This design was run with a modified .lib file in place of the original IHP SG13G2 PDK's. Gate delays, capacitances and power were changed (see the excerpt below), so these are not the results of the original IHP SG13G2. The PDK's .lef, .gds and wire RC files are unchanged.

[src/rtl/ddr3_rdcal_ctrl.sv]
// ddr3_rdcal_ctrl
//   Read-capture calibration controller for the DDR IOB/IDES4 layer. For each
//   candidate word-alignment shift (0..3) it applies the shift to every lane
//   that is still unlocked, lets the IOBs settle, and issues BURSTS pattern
//   reads. Each captured beat is compared against PAT_Q0/PAT_Q1 per lane. A lane
//   that sees no mismatch is locked at that shift. The sweep ends when every lane
//   is locked or when shift 3 has been tried.
//
// Ports
//   clock, reset_n        : bus clock (IOB PCLK domain), async active-low reset
//   start                 : one-cycle pulse; only honoured while idle
//   busy / done / fail    : status; done and fail stay set until the next start
//   lane_ok[LANES]        : per-lane lock flags
//   shift[2*LANES]        : per-lane SHIFT; lane i is shift[2i+1:2i]
//   rd_req / rd_ack       : pattern-read request handshake
//   rd_valid, rd_q0, rd_q1: captured beats, lane-packed 8 bits per lane
//   state_dbg             : current FSM state encoding, for observation only
//
// Handshake: rd_req stays high until a cycle in which rd_ack is high. That
// cycle is the transfer (it counts even if rd_ack was already high when rd_req
// rose), and rd_req is low from the next cycle on. rd_valid has no back-pressure.
// It is only looked at while a burst is being captured.
module ddr3_rdcal_ctrl #(
  parameter int          LANES   = 2,
  parameter int          BEATS   = 4,
  parameter int          BURSTS  = 4,
  parameter int          SETTLE  = 8,
  parameter int          TIMEOUT = 64,
  parameter logic [7:0]  PAT_Q0  = 8'h00,
  parameter logic [7:0]  PAT_Q1  = 8'hFF
) (
  input  logic                 clock,
  input  logic                 reset_n,
  input  logic                 start,
  output logic                 busy,
  output logic                 done,
  output logic                 fail,
  output logic [LANES-1:0]     lane_ok,
  output logic [2*LANES-1:0]   shift,
  output logic                 rd_req,
  input  logic                 rd_ack,
  input  logic                 rd_valid,
  input  logic [8*LANES-1:0]   rd_q0,
  input  logic [8*LANES-1:0]   rd_q1,
  output logic [2:0]           state_dbg
);

  localparam int SW = $clog2(SETTLE + 1);
  localparam int BW = $clog2(BEATS + 1);
  localparam int RW = $clog2(BURSTS + 1);
  localparam int TW = $clog2(TIMEOUT + 1);

  typedef enum logic [2:0] {
    S_IDLE = 3'd0,
    S_SET  = 3'd1,
    S_REQ  = 3'd2,
    S_CAPT = 3'd3,
    S_EVAL = 3'd4,
    S_FIN  = 3'd5
  } state_t;

  state_t           state, state_nxt;
  logic [1:0]       cand;
  logic [SW-1:0]    settle_cnt;
  logic [BW-1:0]    beat_cnt;
  logic [RW-1:0]    burst_cnt;
  logic [TW-1:0]    to_cnt;
  logic [LANES-1:0] mism;
  logic [LANES-1:0] lane_bad;
  logic [LANES-1:0] new_lock;
  logic             settle_end;
  logic             last_beat;
  logic             last_burst;
  logic             to_hit;
  logic             all_locked;
  logic             sweep_end;

  always_comb begin
    lane_bad = '0;
    for (int i = 0; i < LANES; i++) begin
      lane_bad[i] = (rd_q0[8*i +: 8] != PAT_Q0) || (rd_q1[8*i +: 8] != PAT_Q1);
    end
  end

  assign settle_end = (settle_cnt == SW'(SETTLE - 1));
  assign last_beat  = (beat_cnt == BW'(BEATS - 1));
  assign last_burst = (burst_cnt == RW'(BURSTS - 1));
  // The timeout only guards the wait for the first beat of a burst.
  assign to_hit     = (beat_cnt == '0) && (to_cnt == TW'(TIMEOUT - 1));
  assign new_lock   = ~lane_ok & ~mism;
  assign all_locked = &(lane_ok | new_lock);
  assign sweep_end  = all_locked || (cand == 2'd3);

  // Combinational so that an asynchronous reset drops the request immediately.
  assign rd_req    = (state == S_REQ);
  assign state_dbg = state;

  always_ff @(posedge clock or negedge reset_n) begin
    if (!reset_n) state <= S_IDLE;
    else          state <= state_nxt;
  end

  always_comb begin
    state_nxt = state;
    case (state)
      S_IDLE: if (start) state_nxt = S_SET;
      S_SET:  if (settle_end) state_nxt = S_REQ;
      S_REQ:  if (rd_ack) state_nxt = S_CAPT;
      S_CAPT: begin
        if (rd_valid) begin
          if (last_beat) state_nxt = last_burst ? S_EVAL : S_REQ;
        end else if (to_hit) begin
          state_nxt = S_IDLE;
        end
      end
      S_EVAL: state_nxt = sweep_end ? S_FIN : S_SET;
      S_FIN:  state_nxt = S_IDLE;
      default: state_nxt = S_IDLE;
    endcase
  end

  always_ff @(posedge clock or negedge reset_n) begin
    if (!reset_n) begin
      busy       <= 1'b0;
      done       <= 1'b0;
      fail       <= 1'b0;
      lane_ok    <= '0;
      shift      <= '0;
      cand       <= '0;
      settle_cnt <= '0;
      beat_cnt   <= '0;
      burst_cnt  <= '0;
      to_cnt     <= '0;
      mism       <= '0;
    end else begin
      case (state)
        S_IDLE: begin
          if (start) begin
            done       <= 1'b0;
            fail       <= 1'b0;
            lane_ok    <= '0;
            shift      <= '0;
            cand       <= '0;
            settle_cnt <= '0;
            busy       <= 1'b1;
          end
        end
        S_SET: begin
          // Locked lanes keep the shift they were frozen at.
          for (int i = 0; i < LANES; i++) begin
            if (!lane_ok[i]) shift[2*i +: 2] <= cand;
          end
          if (settle_end) begin
            settle_cnt <= '0;
            mism       <= '0;
            burst_cnt  <= '0;
          end else begin
            settle_cnt <= settle_cnt + 1'b1;
          end
        end
        S_REQ: begin
          if (rd_ack) begin
            beat_cnt <= '0;
            to_cnt   <= '0;
          end
        end
        S_CAPT: begin
          if (rd_valid) begin
            mism <= mism | lane_bad;
            if (last_beat) begin
              beat_cnt  <= '0;
              burst_cnt <= burst_cnt + 1'b1;
            end else begin
              beat_cnt <= beat_cnt + 1'b1;
            end
          end else if (beat_cnt == '0) begin
            if (to_hit) begin
              fail <= 1'b1;
              done <= 1'b1;
              busy <= 1'b0;
            end else begin
              to_cnt <= to_cnt + 1'b1;
            end
          end
        end
        S_EVAL: begin
          // shift already holds cand for every unlocked lane, so locking only
          // needs the flag.
          lane_ok    <= lane_ok | new_lock;
          settle_cnt <= '0;
          if (!sweep_end) cand <= cand + 2'd1;
        end
        S_FIN: begin
          done <= 1'b1;
          fail <= ~&lane_ok;
          busy <= 1'b0;
        end
        default: ;
      endcase
    end
  end

endmodule
[config.mk]
export PLATFORM = ihp-sg13g2
export DESIGN_NAME = ddr3_rdcal_ctrl
export DESIGN_NICKNAME = d
export VERILOG_FILES = /design/src/rtl/ddr3_rdcal_ctrl.sv
export SDC_FILE = /design/constraint.sdc
export NUM_CORES = 1
export LEC_CHECK = 0
export BUFFER_PORTS_ARGS = -buffer_cell sg13g2_buf_1
export CAP_MARGIN = 20
export CORE_ASPECT_RATIO = 0.9
export CORE_MARGIN = 30
export CORE_UTILIZATION = 35
export CTS_CLUSTER_SIZE = 8
export DETAILED_ROUTE_END_ITERATION = 12
export LIB_FILES = /design/modified/sg13g2_stdcell_typ_1p20V_25C.lib
export PLACE_DENSITY = 0.56
export SLEW_MARGIN = 20
export SYNTH_ARGS = -nofsm -noshare
export SYNTH_HDL_FRONTEND = slang
export SYNTH_SLANG_ARGS = --single-unit
[constraint.sdc]
create_clock -name clock -period 2.85 [get_ports clock]
set_input_delay 0.57 -clock clock [delete_from_list [all_inputs] [get_ports clock]]
set_output_delay 0.57 -clock clock [all_outputs]
set_load 0.02 [all_outputs]
[ihp-sg13g2_excerpts/config.mk]
# From ihp-sg13g2/config.mk (excerpt)
# A value set with ?= is a default, which the design's own settings replace.
export DONT_USE_CELLS += \
sg13g2_lgcp_1 \
sg13g2_sighold \
sg13g2_slgcp_1 \
sg13g2_dfrbp_2
export CORE_MARGIN ?= 17.5
export PLACE_DENSITY ?= 0.65
export MIN_ROUTING_LAYER    ?= Metal2
export MAX_ROUTING_LAYER    ?= Metal5
[ihp-sg13g2_excerpts/tech.lef]
# From ihp-sg13g2/lef/sg13g2_tech.lef (excerpt)
LAYER Metal2
  TYPE ROUTING ;
  DIRECTION VERTICAL ;
  PITCH 0.48 ;
  WIDTH 0.20 ;
END Metal2
LAYER Metal3
  TYPE ROUTING ;
  DIRECTION HORIZONTAL ;
  PITCH 0.42 ;
  WIDTH 0.20 ;
END Metal3
LAYER Metal4
  TYPE ROUTING ;
  DIRECTION VERTICAL ;
  PITCH 0.48 ;
  WIDTH 0.20 ;
END Metal4
LAYER Metal5
  TYPE ROUTING ;
  DIRECTION HORIZONTAL ;
  PITCH 0.42 ;
  WIDTH 0.20 ;
END Metal5
# From ihp-sg13g2/lef/sg13g2_stdcell.lef (excerpt)
SITE CoreSite
  CLASS CORE ;
  SIZE 0.48 BY 3.78 ;
END CoreSite
[ihp-sg13g2_excerpts/setRC.tcl]
# From ihp-sg13g2/setRC.tcl (excerpt)
# kohm/um and pF/um, for estimates until the routed wires are extracted.
set_layer_rc -layer Metal2 -resistance 2.53519E-03 -capacitance 1.69121E-04
set_layer_rc -layer Metal3 -resistance 1.54329E-03 -capacitance 1.82832E-04
set_layer_rc -layer Metal4 -resistance 6.31424E-04 -capacitance 1.66454E-04
set_layer_rc -layer Metal5 -resistance 6.84051E-04 -capacitance 8.57431E-05
set_wire_rc -signal -resistance 2.07259E-03 -capacitance 1.73072E-04
set_wire_rc -clock -resistance 2.48603E-03 -capacitance 1.44812E-04
[ihp-sg13g2_excerpts/modified/cells.lib]
/* modified .lib (not the original values) */
/* Excerpt of the modified library that the flow read. It holds, for a selection of cell families,
   the type with the most total area after synthesis of run 1. It also covers part of the worst
   setup path after layout of run 1. Some of that path's arcs have their delay table, with only the
   index points near the path's slews and loads. Further tables are examples, with their first few
   index points only. Other cells, attributes and tables are omitted. */
/* /design/modified/sg13g2_stdcell_typ_1p20V_25C.lib (modified) */
library (sg13g2_stdcell_typ_1p20V_25C) {
  delay_model : table_lookup;
  capacitive_load_unit (1,pf);
  leakage_power_unit : "1pW";
  time_unit : "1ns";
  voltage_unit : "1V";
  nom_voltage : 1.2;
  power_lut_template (POWER_7x7ds1) {
    variable_1 : input_transition_time;
    variable_2 : total_output_net_capacitance;
  }
  lu_table_template (TIMING_DELAY_7x7ds1) {
    variable_1 : input_net_transition;
    variable_2 : total_output_net_capacitance;
  }
  power_lut_template (passive_POWER_7x1ds1) {
    variable_1 : input_transition_time;
  }
  cell (sg13g2_a21oi_1) {
    area : 9.072;
    cell_leakage_power : 106.464;
    pin (Y) {
      direction : "output";
      function : "!((A1*A2)+B1)";
      timing () {
        related_pin : "A1";
        timing_sense : negative_unate;
        timing_type : combinational;
        cell_rise (TIMING_DELAY_7x7ds1) {
          index_1 ("0.0186, 0.0966");
          index_2 ("0.001, 0.0234, 0.039");
          values ( \
            "0.0520703, 0.19836, 0.298297", \
            "0.0806391, 0.23439, 0.334797" \
          );
        }
      }
      internal_power () {
        related_pin : "B1";
        rise_power (POWER_7x7ds1) {
          index_1 ("0.0186, 0.0966");
          index_2 ("0.001, 0.0234");
          values ( \
            "0.00213864, 0.00256534", \
            "0.00208195, 0.00232801" \
          );
        }
      }
    }
    pin (A1) {
      direction : "input";
      capacitance : 0.00289336;
      rise_capacitance : 0.00286648;
      fall_capacitance : 0.00292024;
    }
    pin (A2) {
      direction : "input";
      capacitance : 0.00292751;
      rise_capacitance : 0.00297199;
      fall_capacitance : 0.00288303;
    }
    pin (B1) {
      direction : "input";
      capacitance : 0.00276316;
      rise_capacitance : 0.00283085;
      fall_capacitance : 0.00269548;
    }
  }
  cell (sg13g2_and2_1) {
    area : 9.072;
    cell_leakage_power : 138.986;
    pin (X) {
      direction : "output";
      function : "(A*B)";
      timing () {
        related_pin : "A";
        timing_sense : positive_unate;
        timing_type : combinational;
        cell_rise (TIMING_DELAY_7x7ds1) {
          index_1 ("0.0186, 0.0966");
          index_2 ("0.001, 0.0234");
          values ( \
            "0.0643086, 0.13103", \
            "0.0955326, 0.163198" \
          );
        }
      }
    }
    pin (A) {
      direction : "input";
      capacitance : 0.00264426;
      rise_capacitance : 0.00264614;
      fall_capacitance : 0.00264237;
    }
    pin (B) {
      direction : "input";
      capacitance : 0.00263756;
      rise_capacitance : 0.00269308;
      fall_capacitance : 0.00258205;
    }
  }
  cell (sg13g2_buf_1) {
    area : 7.2576;
    cell_leakage_power : 71.7061;
    pin (X) {
      direction : "output";
      function : "A";
      timing () {
        related_pin : "A";
        timing_sense : positive_unate;
        timing_type : combinational;
        cell_rise (TIMING_DELAY_7x7ds1) {
          index_1 ("0.0966, 0.174, 0.3294");
          index_2 ("0.001, 0.0234");
          values ( \
            "0.122802, 0.220857", \
            "0.153606, 0.252753", \
            "0.196704, 0.300002" \
          );
        }
      }
    }
    pin (A) {
      direction : "input";
      capacitance : 0.00185598;
      rise_capacitance : 0.00188004;
      fall_capacitance : 0.00183192;
    }
  }
  cell (sg13g2_dfrbpq_1) {
    area : 48.9888;
    cell_leakage_power : 490.095;
    pin (Q) {
      direction : "output";
      function : "IQ";
      timing () {
        related_pin : "CLK";
        timing_sense : non_unate;
        timing_type : rising_edge;
        cell_fall (TIMING_DELAY_7x7ds1) {
          index_1 ("0.0186, 0.0966");
          index_2 ("0.001, 0.0234, 0.039");
          values ( \
            "0.168171, 0.227939, 0.265667", \
            "0.209164, 0.26907, 0.306947" \
          );
        }
      }
    }
    pin (CLK) {
      direction : "input";
      capacitance : 0.00271429;
      rise_capacitance : 0.00290996;
      fall_capacitance : 0.002486;
      internal_power () {
        rise_power (passive_POWER_7x1ds1) {
          index_1 ("0.0186, 0.0966, 0.174");
          values ( \
            "0.00972118, 0.00938124, 0.00940447" \
          );
        }
      }
    }
    pin (D) {
      direction : "input";
      capacitance : 0.00139123;
      rise_capacitance : 0.00138134;
      fall_capacitance : 0.00140113;
    }
    pin (RESET_B) {
      direction : "input";
      capacitance : 0.00498493;
      rise_capacitance : 0.00499466;
      fall_capacitance : 0.00497681;
    }
    ff (IQ,IQN) {
      clear : "RESET_B'";
      clocked_on : "CLK";
      next_state : "D";
    }
  }
  cell (sg13g2_inv_1) {
    area : 5.4432;
    cell_leakage_power : 75.6038;
    pin (Y) {
      direction : "output";
      function : "!(A)";
      timing () {
        related_pin : "A";
        timing_sense : negative_unate;
        timing_type : combinational;
        cell_rise (TIMING_DELAY_7x7ds1) {
          index_1 ("0.0186, 0.0966, 0.174");
          index_2 ("0.001, 0.0234");
          values ( \
            "0.0195365, 0.0806521", \
            "0.0378417, 0.12101", \
            "0.0469863, 0.152978" \
          );
        }
      }
    }
    pin (A) {
      direction : "input";
      capacitance : 0.00289612;
      rise_capacitance : 0.00294839;
      fall_capacitance : 0.00284387;
    }
  }
  cell (sg13g2_mux2_1) {
    area : 18.144;
    cell_leakage_power : 283.29;
    pin (X) {
      direction : "output";
      function : "(!S*A0)+(S*A1)";
      timing () {
        related_pin : "A0";
        timing_sense : positive_unate;
        timing_type : combinational;
        cell_rise (TIMING_DELAY_7x7ds1) {
          index_1 ("0.0186, 0.0966");
          index_2 ("0.001, 0.0234");
          values ( \
            "0.0940926, 0.1782", \
            "0.136389, 0.220893" \
          );
        }
      }
    }
    pin (A0) {
      direction : "input";
      capacitance : 0.00322544;
      rise_capacitance : 0.00327469;
      fall_capacitance : 0.00317617;
    }
    pin (A1) {
      direction : "input";
      capacitance : 0.00334615;
      rise_capacitance : 0.0033952;
      fall_capacitance : 0.00329709;
    }
    pin (S) {
      direction : "input";
      capacitance : 0.00585836;
      rise_capacitance : 0.00591204;
      fall_capacitance : 0.00580467;
    }
  }
  cell (sg13g2_nand2_1) {
    area : 7.2576;
    cell_leakage_power : 70.6837;
    pin (Y) {
      direction : "output";
      function : "!(A*B)";
    }
    pin (A) {
      direction : "input";
      capacitance : 0.00334768;
      rise_capacitance : 0.00339606;
      fall_capacitance : 0.0032993;
    }
    pin (B) {
      direction : "input";
      capacitance : 0.00345462;
      rise_capacitance : 0.00359139;
      fall_capacitance : 0.00331783;
    }
  }
  cell (sg13g2_nand2b_1) {
    area : 9.072;
    pin (Y) {
      direction : "output";
      function : "!(!A_N*B)";
      timing () {
        related_pin : "A_N";
        timing_sense : positive_unate;
        timing_type : combinational;
        cell_fall (TIMING_DELAY_7x7ds1) {
          index_1 ("0.0186, 0.0966");
          index_2 ("0.001, 0.0234");
          values ( \
            "0.0883369, 0.223747", \
            "0.13375, 0.269997" \
          );
        }
      }
    }
    pin (A_N) {
      direction : "input";
      capacitance : 0.00260093;
      rise_capacitance : 0.00263564;
      fall_capacitance : 0.00256622;
    }
    pin (B) {
      direction : "input";
      capacitance : 0.00350943;
      rise_capacitance : 0.0036467;
      fall_capacitance : 0.00337217;
    }
  }
  cell (sg13g2_nor2_1) {
    area : 7.2576;
    cell_leakage_power : 72.9727;
    pin (Y) {
      direction : "output";
      function : "!(A+B)";
      timing () {
        related_pin : "B";
        timing_sense : negative_unate;
        timing_type : combinational;
        cell_rise (TIMING_DELAY_7x7ds1) {
          index_1 ("0.174, 0.3294");
          index_2 ("0.001, 0.0234");
          values ( \
            "0.0777416, 0.260094", \
            "0.0962903, 0.324353" \
          );
        }
      }
    }
    pin (A) {
      direction : "input";
      capacitance : 0.00252376;
      rise_capacitance : 0.00250011;
      fall_capacitance : 0.00254742;
    }
    pin (B) {
      direction : "input";
      capacitance : 0.00242282;
      rise_capacitance : 0.002484;
      fall_capacitance : 0.00236163;
    }
  }
  cell (sg13g2_o21ai_1) {
    area : 9.072;
    cell_leakage_power : 113.976;
    pin (Y) {
      direction : "output";
      function : "!((A1+A2)*B1)";
      timing () {
        related_pin : "A1";
        timing_sense : negative_unate;
        timing_type : combinational;
        cell_rise (TIMING_DELAY_7x7ds1) {
          index_1 ("0.0186, 0.0966, 0.174");
          index_2 ("0.001, 0.0234, 0.039");
          values ( \
            "0.106278, 0.355567, 0.526265", \
            "0.151604, 0.407091, 0.578238", \
            "0.181076, 0.451186, 0.62296" \
          );
        }
      }
      internal_power () {
        related_pin : "B1";
        rise_power (POWER_7x7ds1) {
          index_1 ("0.0186, 0.0966, 0.174");
          index_2 ("0.001, 0.0234");
          values ( \
            "0.00281361, 0.00366683", \
            "0.00255881, 0.0032747", \
            "0.00280515, 0.00303438" \
          );
        }
      }
    }
    pin (A1) {
      direction : "input";
      capacitance : 0.00289953;
      rise_capacitance : 0.00297919;
      fall_capacitance : 0.00281987;
    }
    pin (A2) {
      direction : "input";
      capacitance : 0.00287292;
      rise_capacitance : 0.00303368;
      fall_capacitance : 0.00271215;
    }
    pin (B1) {
      direction : "input";
      capacitance : 0.00276028;
      rise_capacitance : 0.00283767;
      fall_capacitance : 0.00268289;
    }
  }
  cell (sg13g2_or3_1) {
    area : 12.7008;
    cell_leakage_power : 81.6884;
    pin (X) {
      direction : "output";
      function : "(A+B+C)";
      timing () {
        related_pin : "A";
        timing_sense : positive_unate;
        timing_type : combinational;
        cell_rise (TIMING_DELAY_7x7ds1) {
          index_1 ("0.0186, 0.0966");
          index_2 ("0.001, 0.0234, 0.039");
          values ( \
            "0.0987713, 0.202261, 0.269138", \
            "0.161326, 0.26542, 0.332235" \
          );
        }
      }
    }
    pin (A) {
      direction : "input";
      capacitance : 0.002698;
      rise_capacitance : 0.002709;
      fall_capacitance : 0.00268701;
    }
    pin (B) {
      direction : "input";
      capacitance : 0.00262874;
      rise_capacitance : 0.00266696;
      fall_capacitance : 0.00259052;
    }
    pin (C) {
      direction : "input";
      capacitance : 0.0024992;
      rise_capacitance : 0.00259937;
      fall_capacitance : 0.00239905;
    }
  }
}
(results with the modified .lib)
Cells and area after synthesis of run 1, for the excerpt's cell types
{ "synth_cell_usage": {"columns": ["lib_cell", "n", "total_area_um2"], "rows": [
  ["dfrbpq_1", 33, 1616.6],
  ["o21ai_1", 27, 244.9],
  ["a21oi_1", 23, 208.7],
  ["nand2_1", 23, 166.9],
  ["nor2_1", 21, 152.4],
  ["inv_1", 24, 130.6],
  ["mux2_1", 4, 72.6],
  ["nand2b_1", 8, 72.6],
  ["buf_1", 8, 58.1],
  ["or3_1", 4, 50.8],
  ["and2_1", 4, 36.3],
  ["types not in the excerpt (12)", 61, 685.5],
  ["all cells", 240, 3496.0]
]} }

Slew, load and delay along the final worst setup path of run 1
With extracted wires. A load is pins plus wire; the timer also models wire resistance, so a delay can differ from the table's value at that load.
{ "layout_launch": {"path_type": "flip-flop to output port", "launch_clk_at_ns": 0.3489} }
{ "layout_path_arcs": {"columns": ["lib_cell", "arc", "edges", "wire_delay_in_ns", "input_transition_ns", "fanout", "load_cap_pF", "cell_delay_ns"], "rows": [
  ["dfrbpq_1", "CLK -> Q", "rise -> fall", 0.0000, 0.0581, 6, 0.0232, 0.2480],
  ["buf_1", "A -> X", "fall -> fall", 0.0004, 0.0844, 4, 0.0140, 0.1672],
  ["nand2b_1", "A_N -> Y", "fall -> fall", 0.0001, 0.0780, 6, 0.0233, 0.2582],
  ["nor2_1", "B -> Y", "fall -> rise", 0.0002, 0.2018, 3, 0.0148, 0.1983],
  ["buf_1", "A -> X", "rise -> rise", 0.0001, 0.1788, 1, 0.0227, 0.2510]
]} }
{ "layout_capture": {"arrival_ns": 1.4727, "required_ns": 2.2800, "setup_slack_ns": 0.8073} }

(results with the modified .lib)
==> impl_metrics.py, run 1 <==
metrics = {
    "logic_synthesis": {
        "synthTopCellsByArea": "dfrbpq_1, o21ai_1, a21oi_1, nand2_1, nor2_1",
        "netlist_area_mm2": 0.00350,
        "synth_nets": 277,
        "synth_top_area_share": 0.462,
        "ys_types": 23,
        "synth_area_leader_cell": "dfrbpq_1",
        "synthCells": 240,
        "synth_warnings": 1,
        "yosysSeqAreaShare": 0.462,
        "syn_area_per_cell_um2": 14.6,
        "synth_seq_cells": 33,
    },
    "power_and_ir_drop": {
        "power.share.clock": 0.182,
        "pwr-share-comb": 0.326,
        "p_leak_uw": 0.409,
        "powerDensity_mw_per_mm2": 380,
        "power.internal_uw": 1070,
        "peakVddDrop_mv": 4.52,
        "p_sw_uw": 457,
        "pwr-share-seq": 0.493,
        "sw_frac_of_total": 0.299,
    },
    "placed_design": {
        "dp_hpwl_mm": 6.26,
        "io_buffers": 49,
        "gp_congestion": 0.579,
    },
    "die": {
        "design.core.area_mm2": 0.00989,
        "die_w_um": 165,
        "rows": 25,
        "die_h_um": 155,
        "ios": 50,
        "dieArea_mm2": 0.0256,
        "tap_cells": 0,
        "initial_core_util": 0.354,
    },
    "setup_path": {
        "start_kind": "flip-flop",
        "crit_path_end_kind": "output port",
        "crit_top_cell": "buf_1",
        "cp_slowest_cell": "nand2b_1",
        "crit_family": "simple AND/OR/NAND/NOR gates",
        "crit_buf_inv": 2,
        "critPathLaunch": "state_dbg[2]",
        "slowest_delay_ns": 0.26,
        "critPathArrivalTime_ns": 1.47,
        "timing.rr.start": "to_cnt[0]",
        "crit_path_cell_trace": "buf_1 > nand2b_1 > nor2_1 > buf_1",
        "cp_max_fo": 6,
        "worst-setup-path-type": "reg2out",
        "cp.required_ns": 2.28,
    },
    "timing": {
        "setup_viol": 0,
        "tightestPinTransition_ns": 0.352,
        "rsz0062_at_grt": "no",
        "fin_crit_sh": 0.717,
        "holdWs_ns": 0.312,
        "final_max_slew_viol_count": 0,
        "drv_fanout": 0,
        "slew-limit-headroom": 0.860,
        "fin_skew_ns": 0.00508,
        "tns_ns": 0,
        "fmax_mhz": 490,
        "finalHoldViolations": 0,
        "period_minus_slack_ns": 2.04,
    },
    "flow_run": {
        "maxCapViolCount": 0,
    },
    "drt": {
        "ant_nets": 0,
        "routed_wirelength_mm": 7.63,
        "firstDrtPassIters": 4,
        "vias_per_cell": 5.96,
        "drc": 0,
        "num_vias": 1847,
        "drt_iter0_drc": 76,
        "routedWlPerCell_um": 24.6,
    },
    "clocking": {
        "clkLatencyLatePin_ns": 0.35,
        "holdBufCountCts": 0,
        "htreeDepth": 3,
        "post_cts_resized": 0,
        "cts_root_buf": "buf_4",
        "cts_setup_buffers": 0,
        "clk_pin_slew_ns": 0.06,
        "cts_tree": "done",
        "cts_buffer_depth": 2,
        "numClockSinks": 33,
        "cts_made_buffers": 9,
    },
    "final_layout": {
        "seqCellArea_mm2": 0.00162,
        "post-route-util": 0.407,
        "antenna_cells": 0,
        "multi_input_area_mm2": 0.00164,
        "nets": 342,
        "drive_gt1_frac": 0.0323,
        "syn_to_final_growth_pct": 15.2,
        "fillCellCount": 653,
    },
    "worst_hold_path": {
        "min-delay-start": "to_cnt[6]",
        "min_path_type": "reg2reg",
    },
    "grt": {
        "grt_overflow_total": 0,
        "grt_use_total": 0.0424,
        "grt_max_degree": 9,
        "grt_pass1_vias": 1947,
        "antenna_found_initial": 0,
        "grt_pass1_wl_mm": 11.8,
    },
    "status": {
        "status": "complete, no violations",
    },
}
cells in the final DEF, fill, tap and decap left out, types with 6 or more instances in the layout:
master	netlist	layout
nand4_1	7	7
buf_4	0	9
a21o_1	6	6
nor2_1	21	21
a21oi_1	23	23
nand2_1	23	23
a22oi_1	10	10
nor3_1	10	10
nand2b_1	8	8
inv_1	24	31
buf_1	8	63
o21ai_1	27	27
dfrbpq_1	33	33
logic make-up (layout without fill, tap and decap cells):
group | after synthesis | in the layout | synth area share
flip-flops | 33 | 33 | 0.462
AO/OA/AOI/OAI | 70 | 70 | 0.199
AND/OR/NAND/NOR | 99 | 99 | 0.250
buffers and inverters | 34 | 104 | 0.0675
multiplexers | 4 | 4 | 0.0208
stage by stage:
step	setup slack (ns)	power, uW	area, um^2	instances
floorplan	1.14	1110	3500	240
global placement	1.07	1260	3860	294
detailed placement	0.971	1260	3860	294
CTS	0.795	1540	4030	310
global route	0.662	1630	4030	310
finish	0.807	1530	4030	310
cells in the mapped netlist, drive strengths merged:
master and number:
dfrbpq 33, and2 4, o21ai 27, nor2 21, nor2b 4, mux2 4
nand3 4, a22oi 10, inv 24, a221oi 4, a21o 6, nor3 10
buf 10, nand2b 8, nand2 23, or3 4, a21oi 23, or2 4
and4 1, nand4 7, nor4 5, nand3b 4
worst register-to-register path: stages, from the launching register on:
cell and delay [ns]:
dfrbpq_1 0.26, and4_1 0.24, nand4_1 0.38, or2_1 0.28, a221oi_1 0.33, mux2_1 0.27
layer usage:
metal / wire [um] / part of all wire / vias up / track usage
Metal5: 0 / 0 / - / 0
Metal2: 3770 / 0.49 / 839 / 0.0923
Metal1: - / - / 1000 / -
Metal3: 3830 / 0.50 / 8 / 0.0783
Metal4: 31 / 0.0041 / 0 / 0
final timing paths:
| check | to | slack [ns] | depth (start not counted) |
|---|---|---|---|
| max | rd_req | 0.81 | 4 |
| min | to_cnt[6] | 0.31 | 2 |
| max reg2reg | done | 0.97 | 5 |
| min reg2reg | to_cnt[6] | 0.31 | 2 |
| max in group asynchronous | to_cnt[5] | 1.64 | 3 |
| min in group asynchronous | burst_cnt[2] | 0.60 | 1 |
flip-flops by register name, indices dropped and copies added (netlist names):
register and flops:
to_cnt 7, settle_cnt 4, shift 4, beat_cnt 3
burst_cnt 3, state_dbg 3, cand 2, lane_ok 2
mism 2, busy 1, done 1, fail 1
layout make-up:
cell class                 instances  share of cell area
clock inverter                     7             0.00946
clock buffer                       9              0.0324
multi-input combinational        173               0.408
inverter                          24              0.0324
sequential                        33               0.402
timing repair buffer              64               0.116
power by group through the flow:
stage	registers, uW	logic [uW]	clock network, uW
5_1_grt	763	559	305
3_5_place_dp	763	502	0
6_report	753	498	278
2_1_floorplan	760	354	0
4_1_cts	753	503	284
3_3_place_gp	763	500	0
No activity file was read; power rests on OpenSTA's default activity.
==> inputs of run 2 (changes only) <==
Settings changed: ABC_AREA set to 1.
Clock period 2.85 ns to 2.1 ns, I/O delays scaled along.
(results with the modified .lib)
==> run 2 against run 1 <==
Area after synthesis decreased by 2.4%. Core utilization up 1.6 points. Worst setup slack worse by 0.22 ns. Via count fell by 6.3%. Design area decreased by 1.2%. Global-route usage decreased by 0.31 points. Die area decreased by 1.5%. Synthesized cell count up 2.9%. Non-clock buffer count shrank 8. Clock power is 37% higher. Power increased by 54%. Hold slack improved by 0.0023 ns. Critical path type unchanged. Critical endpoint unchanged. Largest power group unchanged.
==> impl_metrics.py, run 2 <==
metrics = {
    "timing": {
        "setup_viol": 0,
        "rsz0062_at_grt": "no",
        "tightestPinTransition_ns": 0.328,
        "fin_skew_ns": 0.00681,
        "final_max_slew_viol_count": 0,
        "fin_crit_sh": 0.721,
        "slew-limit-headroom": 0.869,
        "finalHoldViolations": 0,
        "period_minus_slack_ns": 1.51,
        "fmax_mhz": 660,
        "tns_ns": 0,
        "drv_fanout": 0,
    },
    "logic_synthesis": {
        "synth_nets": 284,
        "yosysSeqAreaShare": 0.474,
        "synth_seq_cells": 33,
        "synth_area_leader_cell": "dfrbpq_1",
        "synth-xor-area-share": 0.00851,
        "synth_comb_area_leader": "simple AND/OR/NAND/NOR gates",
        "synth_commonest_cells": "nor2_1, inv_1, dfrbpq_1",
        "ys_types": 28,
        "netlist_area_mm2": 0.00341,
        "synth_ff_type": "dfrbpq_1",
        "synth.area.mux_share": 0.0213,
        "synth_top_area_share": 0.474,
        "synthTopCellsByArea": "dfrbpq_1, nor2_1, inv_1, nor3_1, a21oi_1",
        "synthCells": 247,
        "syn_area_per_cell_um2": 13.8,
        "synth_compound_area_frac": 0.100,
        "synth_most_common_cell": "nor2_1",
        "synth_simple_gate_area_share": 0.312,
        "synth_warnings": 1,
    },
    "final_layout": {
        "drive_gt1_frac": 0.0881,
        "largest_reg_flops": 7,
        "regMostFlops": "to_cnt",
        "antenna_cells": 0,
        "fillCellCount": 603,
        "top_regs": "to_cnt: 7 flops, settle_cnt: 4 flops, shift: 4 flops",
        "nets": 350,
        "syn_to_final_growth_pct": 16.6,
        "mostFrequentLayoutCells": "nor2_1, buf_1, inv_1, dfrbpq_1, nor3_1",
    },
    "grt": {
        "grt_max_degree": 9,
        "antenna_found_initial": 0,
        "grt_pass1_vias": 1814,
        "grt_overflow_total": 0,
        "grt_use_total": 0.0393,
        "grt_pass1_wl_mm": 11.1,
    },
    "setup_path": {
        "cp.required_ns": 1.68,
        "worst-setup-path-type": "reg2out",
        "critPathArrivalTime_ns": 1.09,
        "start_kind": "flip-flop",
        "crit_path_end_kind": "output port",
        "cp_max_fo": 5,
    },
    "die": {
        "rows": 24,
        "initial_core_util": 0.363,
        "die_h_um": 154,
        "ios": 50,
        "tap_cells": 0,
        "dieArea_mm2": 0.0252,
        "die_w_um": 164,
        "design.core.area_mm2": 0.00941,
    },
    "drt": {
        "firstDrtPassIters": 4,
        "ant_nets": 0,
        "drc": 0,
        "num_vias": 1730,
        "routed_wirelength_mm": 7.19,
        "routedWlPerCell_um": 22.6,
        "vias_per_cell": 5.44,
        "drt_iter0_drc": 76,
    },
    "power_and_ir_drop": {
        "powerDensity_mw_per_mm2": 592,
        "peakVddDrop_mv": 5.25,
        "p_leak_uw": 0.381,
        "totalPowerFinal_uw": 2360,
    },
    "clocking": {
        "holdBufCountCts": 0,
        "cts_tree": "done",
        "cts_setup_buffers": 0,
        "numClockSinks": 33,
        "cts_buffer_depth": 2,
        "post_cts_resized": 0,
        "htreeDepth": 3,
        "clkLatencyLatePin_ns": 0.34,
        "cts_root_buf": "buf_4",
        "cts_made_buffers": 9,
        "clk_pin_slew_ns": 0.06,
    },
    "placed_design": {
        "io_buffers": 49,
        "gp_congestion": 0.581,
        "dp_hpwl_mm": 5.90,
    },
    "status": {
        "status": "complete, no violations",
    },
    "flow_run": {
        "maxCapViolCount": 0,
    },
    "worst_hold_path": {
        "min_path_type": "reg2reg",
    },
}
[run 2: cell count changes in the layout (fill, tap and decap cells not counted), sizes merged, moves of 5 or more]
cell	delta
nand2b	-7
a21o	-5
o21ai	-19
nand2	-12
nor3	+16
nand4	-5
inv	+26
nor2	+43
buf	-8
[run 2: final cells by class]
class / count / area, um^2 / area share
Timing Repair Buffer: 56 / 406 / 0.102
Sequential cell: 33 / 1620 / 0.406
Multi-Input combinational cell: 163 / 1510 / 0.379
Clock buffer: 9 / 131 / 0.0328
Clock inverter: 7 / 38.1 / 0.00958
Inverter: 50 / 278 / 0.0698
[run 2: critical path: stages (launching register included)]
cell and delay, ns:
dfrbpq_1 0.26, inv_1 0.08, nor3_2 0.16, buf_1 0.25
[run 2: report_power, final]
group | switching (uW) | internal, uW | total (uW)
logic | 502 | 375 | 877
clock network | 156 | 224 | 381
registers | 97.9 | 1000 | 1100
total | 756 | 1600 | 2360
[run 2: worst paths after layout]
check                              from          end  slack, ns  depth (start not counted)
setup / recovery           state_dbg[1]       rd_req       0.59                          3
hold / removal              beat_cnt[2]  beat_cnt[2]       0.31                          2
setup reg to reg           state_dbg[0]    to_cnt[6]       0.62                         10
hold reg to reg             beat_cnt[2]  beat_cnt[2]       0.31                          2
max in group asynchronous       reset_n    to_cnt[4]       1.12                          2
min in group asynchronous       reset_n    to_cnt[1]       0.53                          1
[run 2: metrics by stage]
stage / util / cell area (um^2) / hold WS, ns / instances / setup WS [ns]
after global routing: 0.423 / 3980 / 0.334 / 318 / 0.397
after CTS: 0.423 / 3980 / 0.320 / 318 / 0.554
after floorplan: - / 3410 / 0.279 / 247 / 0.855
after global placement: 0.405 / 3810 / 0.299 / 302 / 0.590
after detailed placement: 0.405 / 3810 / 0.301 / 302 / 0.590
final: 0.423 / 3980 / 0.314 / 318 / 0.585
[run 2: cells by family (layout without fill, tap and decap cells)]
logic type | Yosys count | after routing
flip-flops | 33 | 33
multiplexers | 4 | 4
XOR/XNOR | 2 | 2
AND/OR/NAND/NOR | 122 | 122
buffers and inverters | 51 | 122
AO/OA/AOI/OAI | 35 | 35
[run 2: routing by layer]
layer	part of all wire	global-route usage	routed length, um	vias up
Metal5	0	0	0	-
Metal4	0.014	0	103	0
Metal3	0.54	0.0765	3900	16
Metal2	0.44	0.0806	3180	757
Metal1	-	-	-	957
==> inputs of run 3 (changes only) <==
Clock period 2.1 ns to 1.6 ns, I/O delays scaled along.
(results with the modified .lib)
==> run 3 against run 2 <==
Clock-buffer cell count unchanged. Power up 32%. Core utilization up 0.39 points. Non-clock buffer count up 4. Register-to-register slack worse by 0.42 ns. Die area unchanged. Combinational power up 36%. Global-route usage about the same. Sequential power up 31%. Via count up 1.4%. Critical path depth unchanged. Critical endpoint unchanged.
==> impl_metrics.py, run 3 (synthesis results as in run 2) <==
metrics = {
    "status": {
        "status": "complete, no violations",
    },
    "final_layout": {
        "antenna_cells": 0,
        "top_regs": "to_cnt: 7 flops, settle_cnt: 4 flops, shift: 4 flops",
        "drive_gt1_frac": 0.0963,
        "largest_reg_flops": 7,
        "seqCellArea_mm2": 0.00162,
        "nets": 354,
        "final_common_cell": "buf_1",
        "fin_cells": 322,
        "syn_to_final_growth_pct": 17.7,
        "mostFrequentLayoutCells": "buf_1, nor2_1, inv_1, dfrbpq_1, nor3_1",
        "fillCellCount": 619,
        "regMostFlops": "to_cnt",
        "multi_input_area_mm2": 0.00151,
    },
    "timing": {
        "drv_fanout": 0,
        "period_minus_slack_ns": 1.42,
        "rsz0062_at_grt": "no",
        "finalHoldViolations": 0,
        "fmax_mhz": 707,
        "fin_crit_sh": 0.885,
        "fin_skew_ns": 0.00779,
        "tightestPinTransition_ns": 0.317,
        "slew-limit-headroom": 0.874,
        "setup_viol": 0,
        "tns_ns": 0,
        "final_max_slew_viol_count": 0,
    },
    "die": {
        "die_h_um": 154,
        "tap_cells": 0,
        "design.core.area_mm2": 0.00941,
        "dieArea_mm2": 0.0252,
        "rows": 24,
        "initial_core_util": 0.363,
        "die_w_um": 164,
        "ios": 50,
    },
    "placed_design": {
        "place_inst": 304,
        "dp_hpwl_mm": 5.88,
        "gp_congestion": 0.575,
        "io_buffers": 49,
    },
    "clocking": {
        "numClockSinks": 33,
        "cts_buffer_depth": 2,
        "clkLatencyLatePin_ns": 0.35,
        "cts_root_buf": "buf_4",
        "cts_made_buffers": 9,
        "htreeDepth": 3,
        "cts_tree": "done",
        "clk_pin_slew_ns": 0.06,
    },
    "setup_path": {
        "timing.rr.start": "state_dbg[0]",
        "cp_max_fo": 5,
        "critPathArrivalTime_ns": 1.10,
        "start_kind": "flip-flop",
        "slowest_delay_ns": 0.26,
        "crit_path_end_kind": "output port",
        "cp_slowest_cell": "dfrbpq_1",
        "critPathLaunch": "state_dbg[1]",
        "cp.required_ns": 1.28,
        "worst-setup-path-type": "reg2out",
        "crit_path_cell_trace": "inv_1 > nor3_2 > buf_1",
    },
    "drt": {
        "drt_iter0_drc": 67,
        "routed_wirelength_mm": 7.07,
        "drc": 0,
        "num_vias": 1755,
        "routedWlPerCell_um": 22.0,
        "ant_nets": 0,
        "firstDrtPassIters": 4,
        "vias_per_cell": 5.45,
    },
    "worst_hold_path": {
        "min_path_type": "in2reg",
        "min-delay-start": "start",
    },
    "grt": {
        "grt_overflow_total": 0,
        "grt_pass1_wl_mm": 11.0,
        "grt_use_total": 0.0391,
        "grt_max_degree": 9,
        "antenna_found_initial": 0,
        "grt_pass1_vias": 1838,
    },
    "power_and_ir_drop": {
        "p_leak_uw": 0.376,
        "peakVddDrop_mv": 4.42,
        "powerDensity_mw_per_mm2": 778,
    },
    "flow_run": {
        "maxCapViolCount": 0,
    },
}
-- run 3: cell types whose count changed in the layout (fill, tap and decap cells not counted) --
cell | before | now
nor2_2 | 8 | 9
buf_2 | 0 | 2
nor2_1 | 56 | 55
buf_1 | 56 | 58
-- run 3: power breakdown --
part	switching, uW	total, uW	internal (uW)
Sequential	122	1440	1310
Combinational	674	1190	519
Clock	199	493	294
-- run 3: per-stage QoR --
step | worst slack (ns) | utilization | hold slack, ns | instance area, um^2 | power [uW]
6_report | 0.185 | 0.427 | 0.248 | 4020 | 3120
5_1_grt | 0.0103 | 0.427 | 0.268 | 4020 | 3360
4_1_cts | 0.108 | 0.425 | 0.245 | 3990 | 3140
3_5_place_dp | 0.132 | 0.407 | 0.307 | 3820 | 2630
3_3_place_gp | 0.186 | 0.407 | 0.299 | 3820 | 2630
2_1_floorplan | 0.355 | - | 0.279 | 3410 | 2320
-- run 3: path summary, 6_finish.rpt --
check	end	slack [ns]	cells past startpoint
max	rd_req	0.18	3
min in group asynchronous	to_cnt[6]	0.38	1
max reg2reg	to_cnt[4]	0.20	10
max in group asynchronous	burst_cnt[0]	0.79	2
min reg2reg	beat_cnt[2]	0.32	2
min	cand[1]	0.25	4
-- run 3: worst max-delay path, delay by kind of cell, from the launching register on --
family | cells | cell delay, ns
and+or+nand+nor | 1 | 0.15
buffers and inverters | 2 | 0.34
DFF | 1 | 0.26
-- run 3: metal layers --
layer	vias to the layer above	GRT usage	wire (um)
Metal5	-	0	0
Metal4	0	0	37
Metal3	10	0.0743	3840
Metal2	777	0.0824	3190
Metal1	968	-	-
-- run 3: final cells by class --
class                   count  share of cell area
clock buffers               9              0.0325
clock inverters             7             0.00949
inverters                  50              0.0691
multi-input cells         163               0.377
flip-flops and latches     33               0.403
repair buffers             60               0.109
-- run 3: timing repair --
item | CTS | global route
hold buffers | 0 | 0
setup buffers | 0 | 2
endpoints found under the setup margin | 0 | 10
resized for setup | 0 | 2
endpoints found under the hold margin | 0 | 0
